## src/rtl/bf16_add_align.sv

```systemverilog
// bfloat16 adder front end: unpack, classify, order by magnitude and align the smaller operand.
// Define BF16_ADD_ALIGN_FTZ_EN to flush denormal inputs to signed zero before classification.
`timescale 1ns/1ps
module bf16_add_align #(
  parameter int sig_width = 7,
  parameter int exp_width = 8
) (
  input  logic                           clk,
  input  logic                           rst_n,
  input  logic                           in_valid,
  output logic                           in_ready,
  input  logic [exp_width+sig_width:0]   a,
  input  logic [exp_width+sig_width:0]   b,
  input  logic [2:0]                     rnd,
  output logic                           out_valid,
  input  logic                           out_ready,
  output logic                           big_sign,
  output logic                           small_sign,
  output logic [exp_width-1:0]           big_exp,
  output logic [sig_width:0]             big_mant,
  output logic [sig_width+3:0]           small_mant,
  output logic                           eff_sub,
  output logic [2:0]                     rnd_out,
  output logic                           special,
  output logic [exp_width+sig_width:0]   z_special,
  output logic [7:0]                     status
);

  localparam int fw = sig_width;
  localparam int ew = exp_width;
  localparam int mw = sig_width + 4;
  localparam logic [ew-1:0] emax = '1;

  logic s1_valid, s2_load, s1_adv;

  // in_ready never depends on in_valid, only on registered state and out_ready
  assign s2_load  = !out_valid || out_ready;
  assign s1_adv   = s1_valid && s2_load;
  assign in_ready = !s1_valid || s1_adv;

  logic          sa, sb;
  logic [ew-1:0] ea, eb, xa, xb, d;
  logic [fw-1:0] fa, fb;
  logic          nan_a, nan_b, inf_a, inf_b, zero_a, zero_b, swap;
  logic          c_big_sign, c_small_sign;
  logic [ew-1:0] c_big_exp;
  logic [fw:0]   c_big_mant, c_small_sig;

  always_comb begin
    sa = a[ew+fw];
    sb = b[ew+fw];
    ea = a[ew+fw-1:fw];
    eb = b[ew+fw-1:fw];
    fa = a[fw-1:0];
    fb = b[fw-1:0];
`ifdef BF16_ADD_ALIGN_FTZ_EN
    if (ea == '0) fa = '0;
    if (eb == '0) fb = '0;
`endif
    nan_a  = (ea == emax) && (fa != '0);
    nan_b  = (eb == emax) && (fb != '0);
    inf_a  = (ea == emax) && (fa == '0);
    inf_b  = (eb == emax) && (fb == '0);
    zero_a = (ea == '0) && (fa == '0);
    zero_b = (eb == '0) && (fb == '0);
    // denormals share the minimum normal exponent but lose the hidden bit
    xa = (ea == '0) ? ew'(1) : ea;
    xb = (eb == '0) ? ew'(1) : eb;
    swap = {eb, fb} > {ea, fa};
    if (swap) begin
      c_big_sign   = sb;
      c_small_sign = sa;
      c_big_exp    = xb;
      c_big_mant   = {(eb != '0), fb};
      c_small_sig  = {(ea != '0), fa};
      d            = xb - xa;
    end else begin
      c_big_sign   = sa;
      c_small_sign = sb;
      c_big_exp    = xa;
      c_big_mant   = {(ea != '0), fa};
      c_small_sig  = {(eb != '0), fb};
      d            = xa - xb;
    end
  end

  logic          s1_big_sign, s1_small_sign, s1_sa, s1_sb;
  logic          s1_nan, s1_inf_a, s1_inf_b, s1_zero;
  logic [ew-1:0] s1_big_exp, s1_d;
  logic [fw:0]   s1_big_mant, s1_small_sig;
  logic [2:0]    s1_rnd;

  always_ff @(posedge clk or negedge rst_n) begin
    if (!rst_n) begin
      s1_valid      <= 1'b0;
      s1_big_sign   <= 1'b0;
      s1_small_sign <= 1'b0;
      s1_sa         <= 1'b0;
      s1_sb         <= 1'b0;
      s1_nan        <= 1'b0;
      s1_inf_a      <= 1'b0;
      s1_inf_b      <= 1'b0;
      s1_zero       <= 1'b0;
      s1_big_exp    <= '0;
      s1_d          <= '0;
      s1_big_mant   <= '0;
      s1_small_sig  <= '0;
      s1_rnd        <= '0;
    end else begin
      if (in_ready) s1_valid <= in_valid;
      if (in_ready && in_valid) begin
        s1_big_sign   <= c_big_sign;
        s1_small_sign <= c_small_sign;
        s1_sa         <= sa;
        s1_sb         <= sb;
        s1_nan        <= nan_a || nan_b;
        s1_inf_a      <= inf_a;
        s1_inf_b      <= inf_b;
        s1_zero       <= zero_a && zero_b;
        s1_big_exp    <= c_big_exp;
        s1_d          <= d;
        s1_big_mant   <= c_big_mant;
        s1_small_sig  <= c_small_sig;
        s1_rnd        <= rnd;
      end
    end
  end

  logic [2*mw-1:0]     wide;
  logic [mw-1:0]       aligned;
  logic                sticky;
  logic                c_special;
  logic [ew+fw:0]      c_z;
  logic [7:0]          c_status;

  // lower half of the wide shift catches every bit pushed past the sticky position
  always_comb begin
    wide   = {s1_small_sig, 3'b000, {mw{1'b0}}} >> s1_d;
    sticky = |wide[mw-1:0];
    if (s1_d >= ew'(mw))
      aligned = {{(mw-1){1'b0}}, |s1_small_sig};
    else
      aligned = wide[2*mw-1:mw] | {{(mw-1){1'b0}}, sticky};
  end

  always_comb begin
    c_special = 1'b0;
    c_z       = '0;
    c_status  = 8'h00;
    if (s1_nan || (s1_inf_a && s1_inf_b && (s1_sa != s1_sb))) begin
      c_special = 1'b1;
      c_z       = {1'b0, emax, 1'b1, {(fw-1){1'b0}}};
      c_status  = 8'h04;
    end else if (s1_inf_a || s1_inf_b) begin
      c_special = 1'b1;
      c_z       = {(s1_inf_a ? s1_sa : s1_sb), emax, {fw{1'b0}}};
      c_status  = 8'h02;
    end else if (s1_zero) begin
      c_special = 1'b1;
      c_z       = {((s1_rnd == 3'd2) ? (s1_sa | s1_sb) : (s1_sa & s1_sb)), {(ew+fw){1'b0}}};
      c_status  = 8'h01;
    end
  end

  // output registers only move when S2 may load, so a stalled result stays bit-stable
  always_ff @(posedge clk or negedge rst_n) begin
    if (!rst_n) begin
      out_valid  <= 1'b0;
      big_sign   <= 1'b0;
      small_sign <= 1'b0;
      big_exp    <= '0;
      big_mant   <= '0;
      small_mant <= '0;
      eff_sub    <= 1'b0;
      rnd_out    <= '0;
      special    <= 1'b0;
      z_special  <= '0;
      status     <= 8'h00;
    end else begin
      if (s2_load) out_valid <= s1_valid;
      if (s1_adv) begin
        big_sign   <= s1_big_sign;
        small_sign <= s1_small_sign;
        big_exp    <= s1_big_exp;
        big_mant   <= s1_big_mant;
        small_mant <= aligned;
        eff_sub    <= s1_big_sign ^ s1_small_sign;
        rnd_out    <= s1_rnd;
        special    <= c_special;
        z_special  <= c_z;
        status     <= c_status;
      end
    end
  end

endmodule

```

## config.mk

```make
export PLATFORM = ihp-sg13g2
export DESIGN_NAME = bf16_add_align
export DESIGN_NICKNAME = d
export VERILOG_FILES = /design/src/rtl/bf16_add_align.sv
export SDC_FILE = /design/constraint.sdc
export NUM_CORES = 1
export LEC_CHECK = 0
export BUFFER_PORTS_ARGS = -buffer_cell sg13g2_buf_2
export CAP_MARGIN = 10
export CORE_AREA = 18 18 127 184
export CTS_BUF_LIST = sg13g2_buf_8
export DETAILED_ROUTE_END_ITERATION = 8
export DIE_AREA = 0 0 145 202
export GPL_TIMING_DRIVEN = 0
export PLACE_DENSITY = 0.78
export SYNTH_ARGS = -nofsm -noshare
export SYNTH_HDL_FRONTEND = slang
export SYNTH_SLANG_ARGS = --single-unit
```

## constraint.sdc

```tcl
create_clock -name clk -period 5.1 [get_ports clk]
set_input_delay 1.02 -clock clk [delete_from_list [all_inputs] [get_ports clk]]
set_output_delay 1.02 -clock clk [all_outputs]
set_load 0.03 [all_outputs]
```

## ihp-sg13g2_excerpts/config.mk

```make
# Some lines of ihp-sg13g2/config.mk
# The design's config.mk overrides what is set with ?=.
export DONT_USE_CELLS += \
sg13g2_lgcp_1 \
sg13g2_sighold \
sg13g2_slgcp_1 \
sg13g2_dfrbp_2
export CORE_MARGIN ?= 17.5
export PLACE_DENSITY ?= 0.65
export MIN_ROUTING_LAYER    ?= Metal2
export MAX_ROUTING_LAYER    ?= Metal5
```

## ihp-sg13g2_excerpts/tech.lef

```lef
# Some lines of ihp-sg13g2/lef/sg13g2_tech.lef
LAYER Metal1
  TYPE ROUTING ;
  DIRECTION HORIZONTAL ;
  PITCH 0.42 ;
  WIDTH 0.16 ;
END Metal1
LAYER Metal2
  TYPE ROUTING ;
  DIRECTION VERTICAL ;
  PITCH 0.48 ;
  WIDTH 0.20 ;
END Metal2
LAYER Metal3
  TYPE ROUTING ;
  DIRECTION HORIZONTAL ;
  PITCH 0.42 ;
  WIDTH 0.20 ;
END Metal3
LAYER Metal4
  TYPE ROUTING ;
  DIRECTION VERTICAL ;
  PITCH 0.48 ;
  WIDTH 0.20 ;
END Metal4
LAYER Metal5
  TYPE ROUTING ;
  DIRECTION HORIZONTAL ;
  PITCH 0.42 ;
  WIDTH 0.20 ;
END Metal5
# Some lines of ihp-sg13g2/lef/sg13g2_stdcell.lef
SITE CoreSite
  CLASS CORE ;
  SIZE 0.48 BY 3.78 ;
END CoreSite
```

## ihp-sg13g2_excerpts/setRC.tcl

```tcl
# Some lines of ihp-sg13g2/setRC.tcl
# kohm/um and pF/um, for estimates until the routed wires are extracted.
set_layer_rc -layer Metal2 -resistance 2.53519E-03 -capacitance 1.69121E-04
set_layer_rc -layer Metal3 -resistance 1.54329E-03 -capacitance 1.82832E-04
set_layer_rc -layer Metal4 -resistance 6.31424E-04 -capacitance 1.66454E-04
set_layer_rc -layer Metal5 -resistance 6.84051E-04 -capacitance 8.57431E-05
set_wire_rc -signal -resistance 2.07259E-03 -capacitance 1.73072E-04
set_wire_rc -clock -resistance 2.48603E-03 -capacitance 1.44812E-04
```

## ihp-sg13g2_excerpts/cells.lib

```liberty
/* An excerpt, not the whole library; the values are those that the flow read. Cells: for some kinds
   of gate, the type with the most instances after synthesis of run 1. It also covers part of the
   worst setup path after synthesis of run 1. Delay tables are given for some arcs of that path, cut
   to the rows and columns near its slews and loads. Where several tables fit an arc's edges, the
   slowest sets its delay; tables that set no delay on this path are left out. Other cells,
   attributes and tables are omitted. */
/* ihp-sg13g2/lib/sg13g2_stdcell_typ_1p20V_25C.lib */
library (sg13g2_stdcell_typ_1p20V_25C) {
  delay_model : table_lookup;
  capacitive_load_unit (1,pf);
  leakage_power_unit : "1pW";
  time_unit : "1ns";
  voltage_unit : "1V";
  nom_temperature : 25;
  nom_voltage : 1.2;
  operating_conditions (sg13g2_stdcell_typ_1p20V_25C) {
    process : 1;
    temperature : 25;
    voltage : 1.2;
  }
  lu_table_template (TIMING_DELAY_7x7ds1) {
    variable_1 : input_net_transition;
    variable_2 : total_output_net_capacitance;
  }
  cell (sg13g2_a221oi_1) {
    area : 14.5152;
    pin (Y) {
      direction : "output";
      function : "!((A1*A2)+(B1*B2)+C1)";
      max_capacitance : 0.3;
      timing () {
        related_pin : "B1";
        timing_sense : negative_unate;
        timing_type : combinational;
        when : "(A1 * !A2 * B2 * !C1)";
        cell_fall (TIMING_DELAY_7x7ds1) {
          index_1 ("0.0186, 0.0966, 0.174");
          index_2 ("0.001, 0.0234");
          values ( \
            "0.0456987, 0.140543", \
            "0.0772352, 0.182867", \
            "0.0973099, 0.22022" \
          );
        }
      }
    }
    pin (A1) {
      direction : "input";
      capacitance : 0.00296655;
    }
    pin (A2) {
      direction : "input";
      capacitance : 0.00300247;
    }
    pin (B1) {
      direction : "input";
      capacitance : 0.00292453;
    }
    pin (B2) {
      direction : "input";
      capacitance : 0.00302059;
    }
    pin (C1) {
      direction : "input";
      capacitance : 0.0028559;
    }
  }
  cell (sg13g2_buf_1) {
    area : 7.2576;
    pin (X) {
      direction : "output";
      function : "A";
      max_capacitance : 0.3;
      timing () {
        related_pin : "A";
        timing_sense : positive_unate;
        timing_type : combinational;
        cell_fall (TIMING_DELAY_7x7ds1) {
          index_1 ("0.0186, 0.0966");
          index_2 ("0.001, 0.0234");
          values ( \
            "0.0526983, 0.107891", \
            "0.0854813, 0.142136" \
          );
        }
      }
    }
    pin (A) {
      direction : "input";
      capacitance : 0.00226339;
    }
  }
  cell (sg13g2_dfrbpq_1) {
    area : 48.9888;
    cell_leakage_power : 510.516;
    pin (Q) {
      direction : "output";
      function : "IQ";
      max_capacitance : 0.3;
    }
    pin (CLK) {
      direction : "input";
      capacitance : 0.00276968;
    }
    pin (D) {
      direction : "input";
      capacitance : 0.00141962;
    }
    pin (RESET_B) {
      direction : "input";
      capacitance : 0.00508666;
    }
    ff (IQ,IQN) {
      clear : "RESET_B'";
      clocked_on : "CLK";
      next_state : "D";
    }
  }
  cell (sg13g2_mux2_1) {
    area : 18.144;
    cell_leakage_power : 246.339;
    pin (X) {
      direction : "output";
      function : "(!S*A0)+(S*A1)";
      max_capacitance : 0.3;
    }
    pin (A0) {
      direction : "input";
      capacitance : 0.00278055;
    }
    pin (A1) {
      direction : "input";
      capacitance : 0.00288461;
    }
    pin (S) {
      direction : "input";
      capacitance : 0.00505031;
    }
  }
  cell (sg13g2_mux2_2) {
    area : 19.9584;
    pin (X) {
      direction : "output";
      function : "(!S*A0)+(S*A1)";
      max_capacitance : 0.6;
      timing () {
        related_pin : "S";
        timing_sense : negative_unate;
        timing_type : combinational;
        when : "(A0 * !A1)";
        cell_fall (TIMING_DELAY_7x7ds1) {
          index_1 ("0.0186, 0.0966, 0.174");
          index_2 ("0.001, 0.0468");
          values ( \
            "0.15996, 0.238554", \
            "0.193317, 0.272163", \
            "0.214624, 0.293276" \
          );
        }
      }
    }
    pin (A0) {
      direction : "input";
      capacitance : 0.00277208;
    }
    pin (A1) {
      direction : "input";
      capacitance : 0.00287527;
    }
    pin (S) {
      direction : "input";
      capacitance : 0.00504218;
    }
  }
  cell (sg13g2_nand2_1) {
    area : 7.2576;
    cell_leakage_power : 81.2456;
    pin (Y) {
      direction : "output";
      function : "!(A*B)";
      max_capacitance : 0.3;
    }
    pin (A) {
      direction : "input";
      capacitance : 0.00288593;
    }
    pin (B) {
      direction : "input";
      capacitance : 0.00297812;
    }
  }
  cell (sg13g2_nand4_1) {
    area : 10.8864;
    pin (Y) {
      direction : "output";
      function : "!(A*B*C*D)";
      max_capacitance : 0.3;
      timing () {
        related_pin : "D";
        timing_sense : negative_unate;
        timing_type : combinational;
        cell_rise (TIMING_DELAY_7x7ds1) {
          index_1 ("0.0186, 0.0966, 0.174");
          index_2 ("0.001, 0.0234");
          values ( \
            "0.0341768, 0.100116", \
            "0.0675785, 0.143957", \
            "0.0875561, 0.180406" \
          );
        }
      }
    }
    pin (A) {
      direction : "input";
      capacitance : 0.00287103;
    }
    pin (B) {
      direction : "input";
      capacitance : 0.00301034;
    }
    pin (C) {
      direction : "input";
      capacitance : 0.00302907;
    }
    pin (D) {
      direction : "input";
      capacitance : 0.00299934;
    }
  }
  cell (sg13g2_nor4_1) {
    area : 10.8864;
    pin (Y) {
      direction : "output";
      function : "!(A+B+C+D)";
      max_capacitance : 0.3;
      timing () {
        related_pin : "A";
        timing_sense : negative_unate;
        timing_type : combinational;
        cell_rise (TIMING_DELAY_7x7ds1) {
          index_1 ("0.0186, 0.0966");
          index_2 ("0.001, 0.0234");
          values ( \
            "0.11587, 0.382602", \
            "0.141161, 0.408673" \
          );
        }
      }
    }
    pin (A) {
      direction : "input";
      capacitance : 0.00298675;
    }
    pin (B) {
      direction : "input";
      capacitance : 0.003003;
    }
    pin (C) {
      direction : "input";
      capacitance : 0.00297233;
    }
    pin (D) {
      direction : "input";
      capacitance : 0.00283259;
    }
  }
  cell (sg13g2_o21ai_1) {
    area : 9.072;
    cell_leakage_power : 126.64;
    pin (Y) {
      direction : "output";
      function : "!((A1+A2)*B1)";
      max_capacitance : 0.3;
      timing () {
        related_pin : "A2";
        timing_sense : negative_unate;
        timing_type : combinational;
        cell_rise (TIMING_DELAY_7x7ds1) {
          index_1 ("0.0186, 0.0966, 0.174");
          index_2 ("0.001, 0.0234, 0.039");
          values ( \
            "0.0584838, 0.216364, 0.323736", \
            "0.0878974, 0.251992, 0.359716", \
            "0.108542, 0.286795, 0.394957" \
          );
        }
      }
    }
    pin (A1) {
      direction : "input";
      capacitance : 0.00337155;
    }
    pin (A2) {
      direction : "input";
      capacitance : 0.0033406;
    }
    pin (B1) {
      direction : "input";
      capacitance : 0.00320963;
    }
  }
  cell (sg13g2_xor2_1) {
    area : 14.5152;
    pin (X) {
      direction : "output";
      function : "(A^B)";
      max_capacitance : 0.3;
      timing () {
        related_pin : "B";
        timing_sense : positive_unate;
        timing_type : combinational;
        when : "!A";
        cell_fall (TIMING_DELAY_7x7ds1) {
          index_1 ("0.0186, 0.0966");
          index_2 ("0.001, 0.0234, 0.039");
          values ( \
            "0.0809645, 0.141876, 0.177067", \
            "0.112178, 0.174534, 0.210026" \
          );
        }
      }
    }
    pin (A) {
      direction : "input";
      capacitance : 0.00574527;
    }
    pin (B) {
      direction : "input";
      capacitance : 0.00513561;
    }
  }
}
```

# Cells and area after synthesis of run 1, for the excerpt's cell types
# synth_cell_usage
cell_type	n	area_um2
dfrbpq_1	84	4115.1
mux2_1	70	1270.1
nand2_1	67	486.3
o21ai_1	55	499.0
buf_1	40	290.3
a221oi_1	11	159.7
xor2_1	11	159.7
nor4_1	10	108.9
nand4_1	7	76.2
mux2_2	2	39.9
other types (26)	207	2198.7
total	564	9403.7

# Cell delays on the worst setup path before layout of run 1
# No wires, ideal clock.
# synth_path_start
path_type	input-to-reg
port_arrival_ns	1.0200
# synth_path_arcs
cell_type	arc	edge_in_out	in_slew_ns	output_load_pF	cell_delay_ns
buf_1	A -> X	fall -> fall	0.0000	0.0222	0.0969
xor2_1	B -> X	fall -> fall	0.0762	0.0030	0.1096
nor4_1	A -> Y	fall -> rise	0.0534	0.0031	0.1522
nand3_1	C -> Y	rise -> fall	0.1162	0.0086	0.1361
nand4_1	D -> Y	fall -> rise	0.1036	0.0029	0.0760
a221oi_1	B1 -> Y	rise -> fall	0.0523	0.0056	0.0800
nor4_2	C -> Y	fall -> rise	0.0822	0.0087	0.1574
buf_8	A -> X	rise -> rise	0.1387	0.0467	0.1255
mux2_2	S -> X	rise -> fall	0.0414	0.0080	0.1818
xnor2_1	B -> Y	fall -> fall	0.0449	0.0032	0.0916
o21ai_1	A2 -> Y	fall -> rise	0.0464	0.0014	0.0719
# synth_capture
arrival_ns	2.2990
t_required_ns	4.9728
path_slack_ns	2.6738

==> results of run 1 <==
==> cells by family (layout without fill, tap and decap cells) <==
kind of cell | Yosys count | in the layout
buf+inv | 86 | 227
flops | 84 | 84
simple gates | 186 | 186
compound gates | 114 | 114
mux | 72 | 72
xor+xnor | 21 | 21
other cells | 1 | 11
==> power breakdown <==
part / switching (mW) / internal [mW] / total, mW
Clock: 0.170 / 0.250 / 0.420
Sequential: 0.0496 / 1.04 / 1.09
Combinational: 0.253 / 0.200 / 0.452
Total: 0.472 / 1.49 / 1.96
==> cells in the mapped netlist, drive strengths merged, types with 7 or more instances <==
cell type	count
dfrbpq	84
mux2	72
nand2	67
buf	61
o21ai	55
a21oi	28
inv	25
nor2	20
nor3	19
nand2b	16
nor2b	13
nor4	13
a21o	11
a221oi	11
nand3	11
xor2	11
xnor2	10
a22oi	9
nand4	7
==> path summary, 6_finish.rpt <==
path / startpoint / end / slack [ns] / cells after the start
worst max-delay path: b[10] / s1_big_mant[6] / 1.88 / 15
worst min-delay path: small_mant[4] / small_mant[4] / 0.28 / 2
worst min register to register: small_mant[4] / small_mant[4] / 0.28 / 2
max in group asynchronous: rst_n / big_mant[2] / 3.26 / 4
min in group asynchronous: rst_n / s1_d[7] / 1.15 / 2
worst max register to register: s1_d[0] / small_mant[0] / 3.32 / 11
==> placed cells by master, fill, tap and decap left out, types with 13 or more instances in the layout <==
master	netlist	final
sg13g2_nor2_1	20	20
sg13g2_nor2b_1	13	13
sg13g2_nand2_1	67	67
sg13g2_buf_8	14	31
sg13g2_dfrbpq_1	84	84
sg13g2_mux2_1	70	70
sg13g2_a21oi_1	27	27
sg13g2_inv_1	24	36
sg13g2_buf_1	40	81
sg13g2_buf_2	2	73
sg13g2_nand2b_1	16	16
sg13g2_o21ai_1	55	55
sg13g2_nor3_1	16	16
==> registers in the layout, indices dropped and copies added, names as in the netlist, 2 cells and up <==
register,flops
small_mant,11
big_exp,8
big_mant,8
s1_big_exp,8
s1_big_mant,8
s1_d,8
s1_small_sig,8
rnd_out,3
s1_rnd,3
z_special,3
status,2
==> worst max-delay path: cells and delay by family <==
kind            cells  cell delay [ns]
simple gates        4             0.61
mux                 1             0.15
compound gates      2             0.27
buf+inv             7             1.07
xor+xnor            1             0.20
==> layer usage <==
layer,vias to the layer above,routed length [um]
Metal1,2299,-
Metal2,2141,10600
Metal3,245,7530
Metal4,2,1610
Metal5,-,3
==> layout make-up <==
type,instances,area (um2),share of cell area
tie,11,79.8,0.00733
buffer,61,711,0.0653
inverter,25,138,0.0127
timing repair buffer,112,942,0.0865
clock buffer,17,401,0.0368
multi-input combinational,393,4430,0.407
clock inverter,12,65.3,0.00600
sequential,84,4120,0.378
==> impl_results.html, run 1 <==
<table>
<tr><th>Metric</th><th>Value</th></tr>
<tr><th colspan="2">Status</th></tr>
<tr><td>Result of the run</td><td>complete, but fails checks</td></tr>
<tr><td>Failing checks</td><td>max-fanout violations</td></tr>
<tr><th colspan="2">Cells and area</th></tr>
<tr><td>Layout overhead on the synthesized area</td><td>15.7%</td></tr>
<tr><td>Layout filler cell count</td><td>907</td></tr>
<tr><td>Antenna diodes</td><td>0</td></tr>
<tr><td>Ratio of cells with drive above 1 in the final layout</td><td>0.168</td></tr>
<tr><td>Layout net count</td><td>744</td></tr>
<tr><td>Core occupancy in the finished layout</td><td>0.617</td></tr>
<tr><td>Summed area of non-filler cells in the final layout</td><td>0.0109 mm2</td></tr>
<tr><td>Final Non-Filler Cells</td><td>715</td></tr>
<tr><th colspan="2">GRT</th></tr>
<tr><td>Remaining global-route overflow</td><td>0</td></tr>
<tr><td>Metal2 routing resource usage after global routing</td><td>0.261</td></tr>
<tr><td>Layer with the highest usage</td><td>Metal2</td></tr>
<tr><td>Number of global-route vias before repair</td><td>4539</td></tr>
<tr><td>Largest net degree at the start of global routing</td><td>17</td></tr>
<tr><td>Metal4 capacity usage during global routing</td><td>0.00358</td></tr>
<tr><td>Metal3 layer usage reported by global route</td><td>0.121</td></tr>
<tr><td>Combined global-route utilization of all metal layers</td><td>0.0918</td></tr>
<tr><td>Initial antenna violation count</td><td>0</td></tr>
<tr><td>Wire length of the first global-routing pass</td><td>30800 um</td></tr>
<tr><th colspan="2">Setup path</th></tr>
<tr><td>Critical path required time</td><td>5.21 ns</td></tr>
<tr><td>Type of origin of the critical path</td><td>input pin</td></tr>
<tr><td>Cell Chain, Critical Path</td><td>buf_8 -&gt; buf_1 -&gt; xnor2_1 -&gt; and4_1 -&gt; nand3_1 -&gt; nand4_1 -&gt; a221oi_1 -&gt; nor4_2 -&gt; buf_8 -&gt; buf_8 -&gt; buf_1 -&gt; buf_8 -&gt; buf_1 -&gt; o21ai_1 -&gt; mux2_1</td></tr>
<tr><td>Kind of critical path</td><td>input pin to flop</td></tr>
<tr><td>CP Data Arrival Time</td><td>3.33 ns</td></tr>
<tr><td>Worst Path Max Fanout</td><td>8</td></tr>
<tr><td>Critical Path End Type</td><td>flop</td></tr>
<tr><td>Slowest stage cell, crit path</td><td>sg13g2_buf_1</td></tr>
<tr><td>Cell type with the highest occurrence count on the critical path</td><td>sg13g2_buf_8</td></tr>
<tr><td>Biggest cell delay along the critical path</td><td>0.27 ns</td></tr>
<tr><th colspan="2">Clocking</th></tr>
<tr><td>Worst-skew pair later-pin latency</td><td>0.23 ns</td></tr>
<tr><td>Root Driver</td><td>sg13g2_buf_8</td></tr>
<tr><td>Number of H-tree levels</td><td>4</td></tr>
<tr><td>TritonCTS buffer count</td><td>17</td></tr>
<tr><td>Clock-pin slew on the worst setup and hold paths</td><td>0.03 ns</td></tr>
<tr><td>Cts repair resizes</td><td>0</td></tr>
<tr><td>TritonCTS Sinks</td><td>84</td></tr>
<tr><td>Buffer levels on the longest clock path</td><td>2</td></tr>
<tr><td>Number of hold buffers added after CTS</td><td>0</td></tr>
<tr><td>Post-CTS setup-driven buffer insertion count</td><td>0</td></tr>
<tr><td>Clock tree from TritonCTS</td><td>built</td></tr>
<tr><th colspan="2">Synth</th></tr>
<tr><td>Biggest area contributors in the synthesized netlist</td><td>sg13g2_dfrbpq_1 44%, sg13g2_mux2_1 14%, sg13g2_o21ai_1 5.3%</td></tr>
<tr><td>Share of synthesized area occupied by flip-flops and latches</td><td>0.438</td></tr>
<tr><td>Number of warnings printed during yosys synthesis</td><td>1</td></tr>
<tr><td>Number of instances in the synthesized netlist</td><td>564</td></tr>
<tr><td>Flip-flop and latch count after synthesis</td><td>84</td></tr>
<tr><td>Mapped Avg Cell Area</td><td>16.7 um2</td></tr>
<tr><td>Synth unique cells</td><td>36</td></tr>
<tr><td>Top-area cell type share of the netlist area</td><td>0.438</td></tr>
<tr><td>Synthesized-area fraction occupied by and/or/nand/nor cells</td><td>0.177</td></tr>
<tr><td>Post-synthesis compound-gate area fraction</td><td>0.123</td></tr>
<tr><td>Top flip-flop cell by instance count after synthesis</td><td>sg13g2_dfrbpq_1</td></tr>
<tr><td>Post-synthesis xor/xnor area fraction</td><td>0.0324</td></tr>
<tr><td>Biggest area consumer among synthesized cells</td><td>sg13g2_dfrbpq_1</td></tr>
<tr><td>Combinational family with the most area after synthesis</td><td>simple AND/OR/NAND/NOR gates</td></tr>
<tr><td>Share of synthesized area spent on multiplexers</td><td>0.139</td></tr>
<tr><td>Post-Synthesis Cell Area</td><td>0.00940 mm2</td></tr>
<tr><th colspan="2">Die</th></tr>
<tr><td>Initial Utilization</td><td>0.533</td></tr>
<tr><td>Core area</td><td>0.0176 mm2</td></tr>
<tr><td>Count of inserted tapcells</td><td>0</td></tr>
<tr><td>Boundary Pins</td><td>99</td></tr>
<tr><td>Overall die height</td><td>202 um</td></tr>
<tr><td>Number of cell rows</td><td>43</td></tr>
<tr><td>Full die area</td><td>0.0293 mm2</td></tr>
<tr><td>Horizontal die dimension</td><td>145 um</td></tr>
<tr><th colspan="2">Detailed routing</th></tr>
<tr><td>Pre-antenna DRT Iters</td><td>5</td></tr>
<tr><td>Antenna-violating nets left</td><td>0</td></tr>
<tr><td>Vias post-DR</td><td>4687</td></tr>
<tr><td>Total length of routed wires</td><td>19700 um</td></tr>
<tr><td>Detailed-route wire length per cell</td><td>27.6 um</td></tr>
<tr><td>DRC violations left</td><td>0</td></tr>
<tr><td>Detailed router's first-iteration violation count</td><td>361</td></tr>
<tr><td>Via-per-instance ratio</td><td>6.56</td></tr>
<tr><th colspan="2">Timing</th></tr>
<tr><td>Final Slew Violations</td><td>0</td></tr>
<tr><td>Summed negative setup slack over all endpoints</td><td>0 ns</td></tr>
<tr><td>Share of the cycle needed by the critical path after routing</td><td>0.632</td></tr>
<tr><td>Hold slack</td><td>0.279 ns</td></tr>
<tr><td>Worst clock skew on the final layout</td><td>0.00471 ns</td></tr>
<tr><td>Final worst path period need</td><td>3.22 ns</td></tr>
<tr><td>Max-fanout violation count</td><td>1</td></tr>
<tr><td>Normalized max-slew margin</td><td>0.865</td></tr>
<tr><td>Final count of negative-setup-slack endpoints</td><td>0</td></tr>
<tr><td>Maximum frequency from static timing analysis</td><td>310 MHz</td></tr>
<tr><td>Actual slew at the worst max-slew pin</td><td>0.339 ns</td></tr>
<tr><td>Worst path setup slack after routing</td><td>1.88 ns</td></tr>
<tr><td>Final hold violation count</td><td>0</td></tr>
<tr><td>RSZ-0062 raised after global routing</td><td>false</td></tr>
<tr><th colspan="2">Pwr</th></tr>
<tr><td>Worst IR drop on VDD</td><td>1.91 mV</td></tr>
<tr><td>Standby leakage power</td><td>492 nW</td></tr>
<tr><td>Power density over the cells</td><td>180 mW/mm2</td></tr>
<tr><td>Power, Total</td><td>1.96 mW</td></tr>
<tr><th colspan="2">Placement</th></tr>
<tr><td>Instance count after placement with tap cells included</td><td>686</td></tr>
<tr><td>DP Wirelength</td><td>16100 um</td></tr>
<tr><td>Final estimated routing congestion in global placement</td><td>0.537</td></tr>
<tr><td>Worst slack after detailed placement</td><td>1.67 ns</td></tr>
<tr><td>Cell Area, Placed</td><td>0.0104 mm2</td></tr>
<tr><td>I/O Buffers</td><td>71</td></tr>
<tr><th colspan="2">Job</th></tr>
<tr><td>Number of violations of the max-capacitance limit</td><td>0</td></tr>
<tr><th colspan="2">Min path</th></tr>
<tr><td>Class of the tightest hold or removal check</td><td>flop to flop</td></tr>
</table>
Note: power is estimated with default switching activity, not from simulation.
==> run 2, diff against run 1 <==
- CORE_AREA: 18 18 127 184 -> 18 18 128 186
- DIE_AREA: 0 0 145 202 -> 0 0 146 204
- PLACE_DENSITY: 0.78 -> 0.8
- clock period: 5.1 -> 2.9 ns (I/O delays scaled with it)
==> impl_results.html, run 2 (synthesis gave the netlist of run 1 again) <==
<table>
<tr><th>Metric</th><th>Value</th></tr>
<tr><th colspan="2">Timing</th></tr>
<tr><td>Actual slew at the worst max-slew pin</td><td>0.353 ns (was 0.339 ns)</td></tr>
<tr><td>Hold slack</td><td>0.283 ns (was 0.279 ns)</td></tr>
<tr><td>Worst clock skew on the final layout</td><td>0.00708 ns (was 0.00471 ns)</td></tr>
<tr><td>Maximum frequency from static timing analysis</td><td>375 MHz</td></tr>
<tr><td>Final hold violation count</td><td>0 (unchanged)</td></tr>
<tr><td>Share of the cycle needed by the critical path after routing</td><td>0.919</td></tr>
<tr><td>Final worst path period need</td><td>2.67 ns</td></tr>
<tr><td>Final count of negative-setup-slack endpoints</td><td>0 (unchanged)</td></tr>
<tr><td>Final Slew Violations</td><td>0 (unchanged)</td></tr>
<tr><td>Normalized max-slew margin</td><td>0.859 (was 0.865)</td></tr>
<tr><td>Max-fanout violation count</td><td>1 (unchanged)</td></tr>
<tr><td>RSZ-0062 raised after global routing</td><td>false (unchanged)</td></tr>
<tr><th colspan="2">Pwr</th></tr>
<tr><td>Proportion of power drawn by combinational gates</td><td>0.230 (about the same)</td></tr>
<tr><td>Worst IR drop on VDD</td><td>5.35 mV (was 1.91 mV)</td></tr>
<tr><td>Internal Dissipation</td><td>2.62 mW (was 1.49 mW)</td></tr>
<tr><td>Net switching share of the total power</td><td>0.243 (was 0.240)</td></tr>
<tr><td>Net switching power of the design</td><td>0.842 mW (was 0.472 mW)</td></tr>
<tr><td>Power density over the cells</td><td>318 mW/mm2 (was 180 mW/mm2)</td></tr>
<tr><td>Clock share of power</td><td>0.216 (was 0.214)</td></tr>
<tr><td>Sequential Power Share</td><td>0.554 (was 0.556)</td></tr>
<tr><td>Power, Total</td><td>3.47 mW (was 1.96 mW)</td></tr>
<tr><td>Standby leakage power</td><td>525 nW (was 492 nW)</td></tr>
<tr><th colspan="2">Clocking</th></tr>
<tr><td>Clock tree from TritonCTS</td><td>built (unchanged)</td></tr>
<tr><td>Root Driver</td><td>sg13g2_buf_8 (unchanged)</td></tr>
<tr><td>Worst-skew pair later-pin latency</td><td>0.23 ns (about the same)</td></tr>
<tr><td>Post-CTS setup-driven buffer insertion count</td><td>0 (unchanged)</td></tr>
<tr><td>TritonCTS Sinks</td><td>84 (unchanged)</td></tr>
<tr><td>TritonCTS buffer count</td><td>17 (unchanged)</td></tr>
<tr><td>Buffer levels on the longest clock path</td><td>2 (unchanged)</td></tr>
<tr><td>Clock-pin slew on the worst setup and hold paths</td><td>0.03 ns (about the same)</td></tr>
<tr><td>Number of H-tree levels</td><td>4 (unchanged)</td></tr>
<tr><th colspan="2">Setup path</th></tr>
<tr><td>Biggest cell delay along the critical path</td><td>0.22 ns (was 0.27 ns)</td></tr>
<tr><td>Top cell family by delay on the critical path</td><td>buffers and inverters (unchanged)</td></tr>
<tr><td>Combined buffer and inverter count along the critical path</td><td>7 (unchanged)</td></tr>
<tr><td>Slowest stage cell, crit path</td><td>sg13g2_and4_1 (was sg13g2_buf_1)</td></tr>
<tr><td>Timing endpoint of the critical path</td><td>s1_big_exp[2] (was s1_big_mant[6])</td></tr>
<tr><td>Cell type with the highest occurrence count on the critical path</td><td>sg13g2_buf_8 (unchanged)</td></tr>
<tr><td>Worst reg2reg startpoint</td><td>s1_d[0] (unchanged)</td></tr>
<tr><td>CP Data Arrival Time</td><td>2.78 ns (was 3.33 ns)</td></tr>
<tr><td>Cell Chain, Critical Path</td><td>buf_8 -&gt; buf_1 -&gt; xnor2_1 -&gt; and4_1 -&gt; nand3_1 -&gt; nand4_1 -&gt; a221oi_1 -&gt; nor4_2 -&gt; buf_8 -&gt; buf_8 -&gt; buf_2 -&gt; buf_8 -&gt; buf_1 -&gt; o21ai_1 -&gt; mux2_1 (was buf_8 -&gt; buf_1 -&gt; xnor2_1 -&gt; and4_1 -&gt; nand3_1 -&gt; nand4_1 -&gt; a221oi_1 -&gt; nor4_2 -&gt; buf_8 -&gt; buf_8 -&gt; buf_1 -&gt; buf_8 -&gt; buf_1 -&gt; o21ai_1 -&gt; mux2_1)</td></tr>
<tr><td>Worst Reg-to-Reg Cells</td><td>11 (unchanged)</td></tr>
<tr><td>Type of origin of the critical path</td><td>input pin (unchanged)</td></tr>
<tr><td>Kind of critical path</td><td>input pin to flop (unchanged)</td></tr>
<tr><td>Register-to-register setup slack</td><td>1.15 ns (was 3.32 ns)</td></tr>
<tr><td>Critical Path End Type</td><td>flop (unchanged)</td></tr>
<tr><td>Critical path required time</td><td>3.01 ns (was 5.21 ns)</td></tr>
<tr><td>Count of cell instances traversed by the critical path</td><td>15 (unchanged)</td></tr>
<tr><td>Worst Path Max Fanout</td><td>8 (unchanged)</td></tr>
<tr><td>FF-to-FF End</td><td>small_mant[0] (unchanged)</td></tr>
<tr><td>CP startpoint</td><td>b[10] (unchanged)</td></tr>
<tr><th colspan="2">GRT</th></tr>
<tr><td>Remaining global-route overflow</td><td>0 (unchanged)</td></tr>
<tr><td>Combined global-route utilization of all metal layers</td><td>0.0918 (about the same)</td></tr>
<tr><td>Initial antenna violation count</td><td>0 (unchanged)</td></tr>
<tr><td>Number of global-route vias before repair</td><td>4482 (was 4539)</td></tr>
<tr><td>Wire length of the first global-routing pass</td><td>30800 um (about the same)</td></tr>
<tr><td>Largest net degree at the start of global routing</td><td>17 (unchanged)</td></tr>
<tr><th colspan="2">Cells and area</th></tr>
<tr><td>Most frequent standard cell in the layout excluding fill and tap cells</td><td>sg13g2_dfrbpq_1 (unchanged)</td></tr>
<tr><td>Core occupancy in the finished layout</td><td>0.598 (was 0.617)</td></tr>
<tr><td>Layout net count</td><td>745 (was 744)</td></tr>
<tr><td>Layout overhead on the synthesized area</td><td>15.8% (was 15.7%)</td></tr>
<tr><td>Antenna diodes</td><td>0 (unchanged)</td></tr>
<tr><td>Register ranked first by flip-flop count</td><td>small_mant (unchanged)</td></tr>
<tr><td>Ratio of cells with drive above 1 in the final layout</td><td>0.169 (was 0.168)</td></tr>
<tr><td>Summed area of non-filler cells in the final layout</td><td>0.0109 mm2 (about the same)</td></tr>
<tr><td>Highest-count cells in the layout ignoring fill and taps</td><td>84 x sg13g2_dfrbpq_1, 81 x sg13g2_buf_1, 74 x sg13g2_buf_2 (was 84 x sg13g2_dfrbpq_1, 81 x sg13g2_buf_1, 73 x sg13g2_buf_2)</td></tr>
<tr><td>Largest register FFs</td><td>11 (unchanged)</td></tr>
<tr><th colspan="2">Detailed routing</th></tr>
<tr><td>Pre-antenna DRT Iters</td><td>4 (was 5)</td></tr>
<tr><td>Detailed router's first-iteration violation count</td><td>356 (was 361)</td></tr>
<tr><td>DRC violations left</td><td>0 (unchanged)</td></tr>
<tr><td>Total length of routed wires</td><td>19700 um (about the same)</td></tr>
<tr><td>Detailed-route wire length per cell</td><td>27.5 um (was 27.6 um)</td></tr>
<tr><td>Antenna-violating nets left</td><td>0 (unchanged)</td></tr>
<tr><td>Via-per-instance ratio</td><td>6.49 (was 6.56)</td></tr>
<tr><td>Vias post-DR</td><td>4649 (was 4687)</td></tr>
<tr><th colspan="2">Die</th></tr>
<tr><td>Horizontal die dimension</td><td>146 um (was 145 um)</td></tr>
<tr><td>Count of inserted tapcells</td><td>0 (unchanged)</td></tr>
<tr><td>Boundary Pins</td><td>99 (unchanged)</td></tr>
<tr><td>Full die area</td><td>0.0298 mm2 (was 0.0293 mm2)</td></tr>
<tr><td>Core area</td><td>0.0182 mm2 (was 0.0176 mm2)</td></tr>
<tr><td>Initial Utilization</td><td>0.517 (was 0.533)</td></tr>
<tr><td>Number of cell rows</td><td>44 (was 43)</td></tr>
<tr><td>Overall die height</td><td>204 um (was 202 um)</td></tr>
<tr><th colspan="2">Status</th></tr>
<tr><td>Failing checks</td><td>max-fanout violations (unchanged)</td></tr>
<tr><td>Result of the run</td><td>complete, but fails checks (unchanged)</td></tr>
<tr><th colspan="2">Placement</th></tr>
<tr><td>Cell Area, Placed</td><td>0.0104 mm2 (about the same)</td></tr>
<tr><td>Final estimated routing congestion in global placement</td><td>0.544 (was 0.537)</td></tr>
<tr><td>I/O Buffers</td><td>71 (unchanged)</td></tr>
<tr><td>DP Wirelength</td><td>16000 um (was 16100 um)</td></tr>
<tr><th colspan="2">Job</th></tr>
<tr><td>Number of violations of the max-capacitance limit</td><td>0 (unchanged)</td></tr>
<tr><th colspan="2">Min path</th></tr>
<tr><td>HP Start</td><td>small_mant[5] (was small_mant[4])</td></tr>
<tr><td>Class of the tightest hold or removal check</td><td>flop to flop (unchanged)</td></tr>
</table>
## run 2: changes by cell type in the layout (fill, tap and decap cells not counted), sizes merged
cell	previous run	this run
buf	190	191
## run 2: worst reg2reg max path: stages (launching register included)
cell and delay [ns]:
sg13g2_dfrbpq_1 0.17, sg13g2_buf_1 0.07, sg13g2_buf_1 0.15, sg13g2_buf_1 0.13, sg13g2_buf_1 0.18, sg13g2_a21oi_1 0.12, sg13g2_nand3b_1 0.16, sg13g2_o21ai_1 0.17
sg13g2_or4_1 0.13, sg13g2_o21ai_1 0.07, sg13g2_a221oi_1 0.18, sg13g2_a21o_1 0.11
## run 2: cell type report
class	count	area, um2
buffer	61	711
inverter	25	138
clock buffer	17	401
sequential	84	4120
fill	971	7310
multi-input combinational	393	4430
tie	11	79.8
clock inverter	12	65.3
timing repair buffer	113	951
## run 2: how the worst min path moves through the flow
stage	to	cells after the start
2_1_floorplan	s1_big_exp[3]	2
3_3_place_gp	s1_d[4]	2
3_5_place_dp	small_mant[5]	2
4_1_cts	small_mant[1]	2
5_1_grt	s1_d[4]	2
6_report	small_mant[5]	2
## run 2: metrics by stage
step	std cells	worst slack (ns)	setup TNS [ns]
finish	716	0.234	0
global route	716	0.0913	0
CTS	716	0.114	0
detailed placement	687	-0.0967	-0.262
global placement	645	0.597	0
floorplan	574	0.914	0
## run 2: timing repair
action | 4_1_cts | 5_1_grt
endpoints found under the setup margin | 0 | 3
gates resized for setup | 0 | 1
hold buffers | 0 | 0
hold endpoints to repair | 0 | 0
## run 2: power by group through the flow
stage / clock network [mW] / logic, mW / registers, mW
final: 0.748 / 0.798 / 1.92
after global routing: 0.800 / 0.864 / 1.94
after CTS: 0.759 / 0.798 / 1.92
after detailed placement: 0 / 0.791 / 1.93
after global placement: 0 / 0.747 / 1.93
after floorplan: 0 / 0.448 / 2.01
## run 2: routing by layer
| metal | global-route usage | vias to the layer above | wire, um |
|---|---|---|---|
| Metal5 | 0 | - | 0 |
| Metal4 | 0.00452 | 0 | 1610 |
| Metal3 | 0.116 | 239 | 7440 |
| Metal2 | 0.267 | 2106 | 10700 |
| Metal1 | - | 2304 | - |
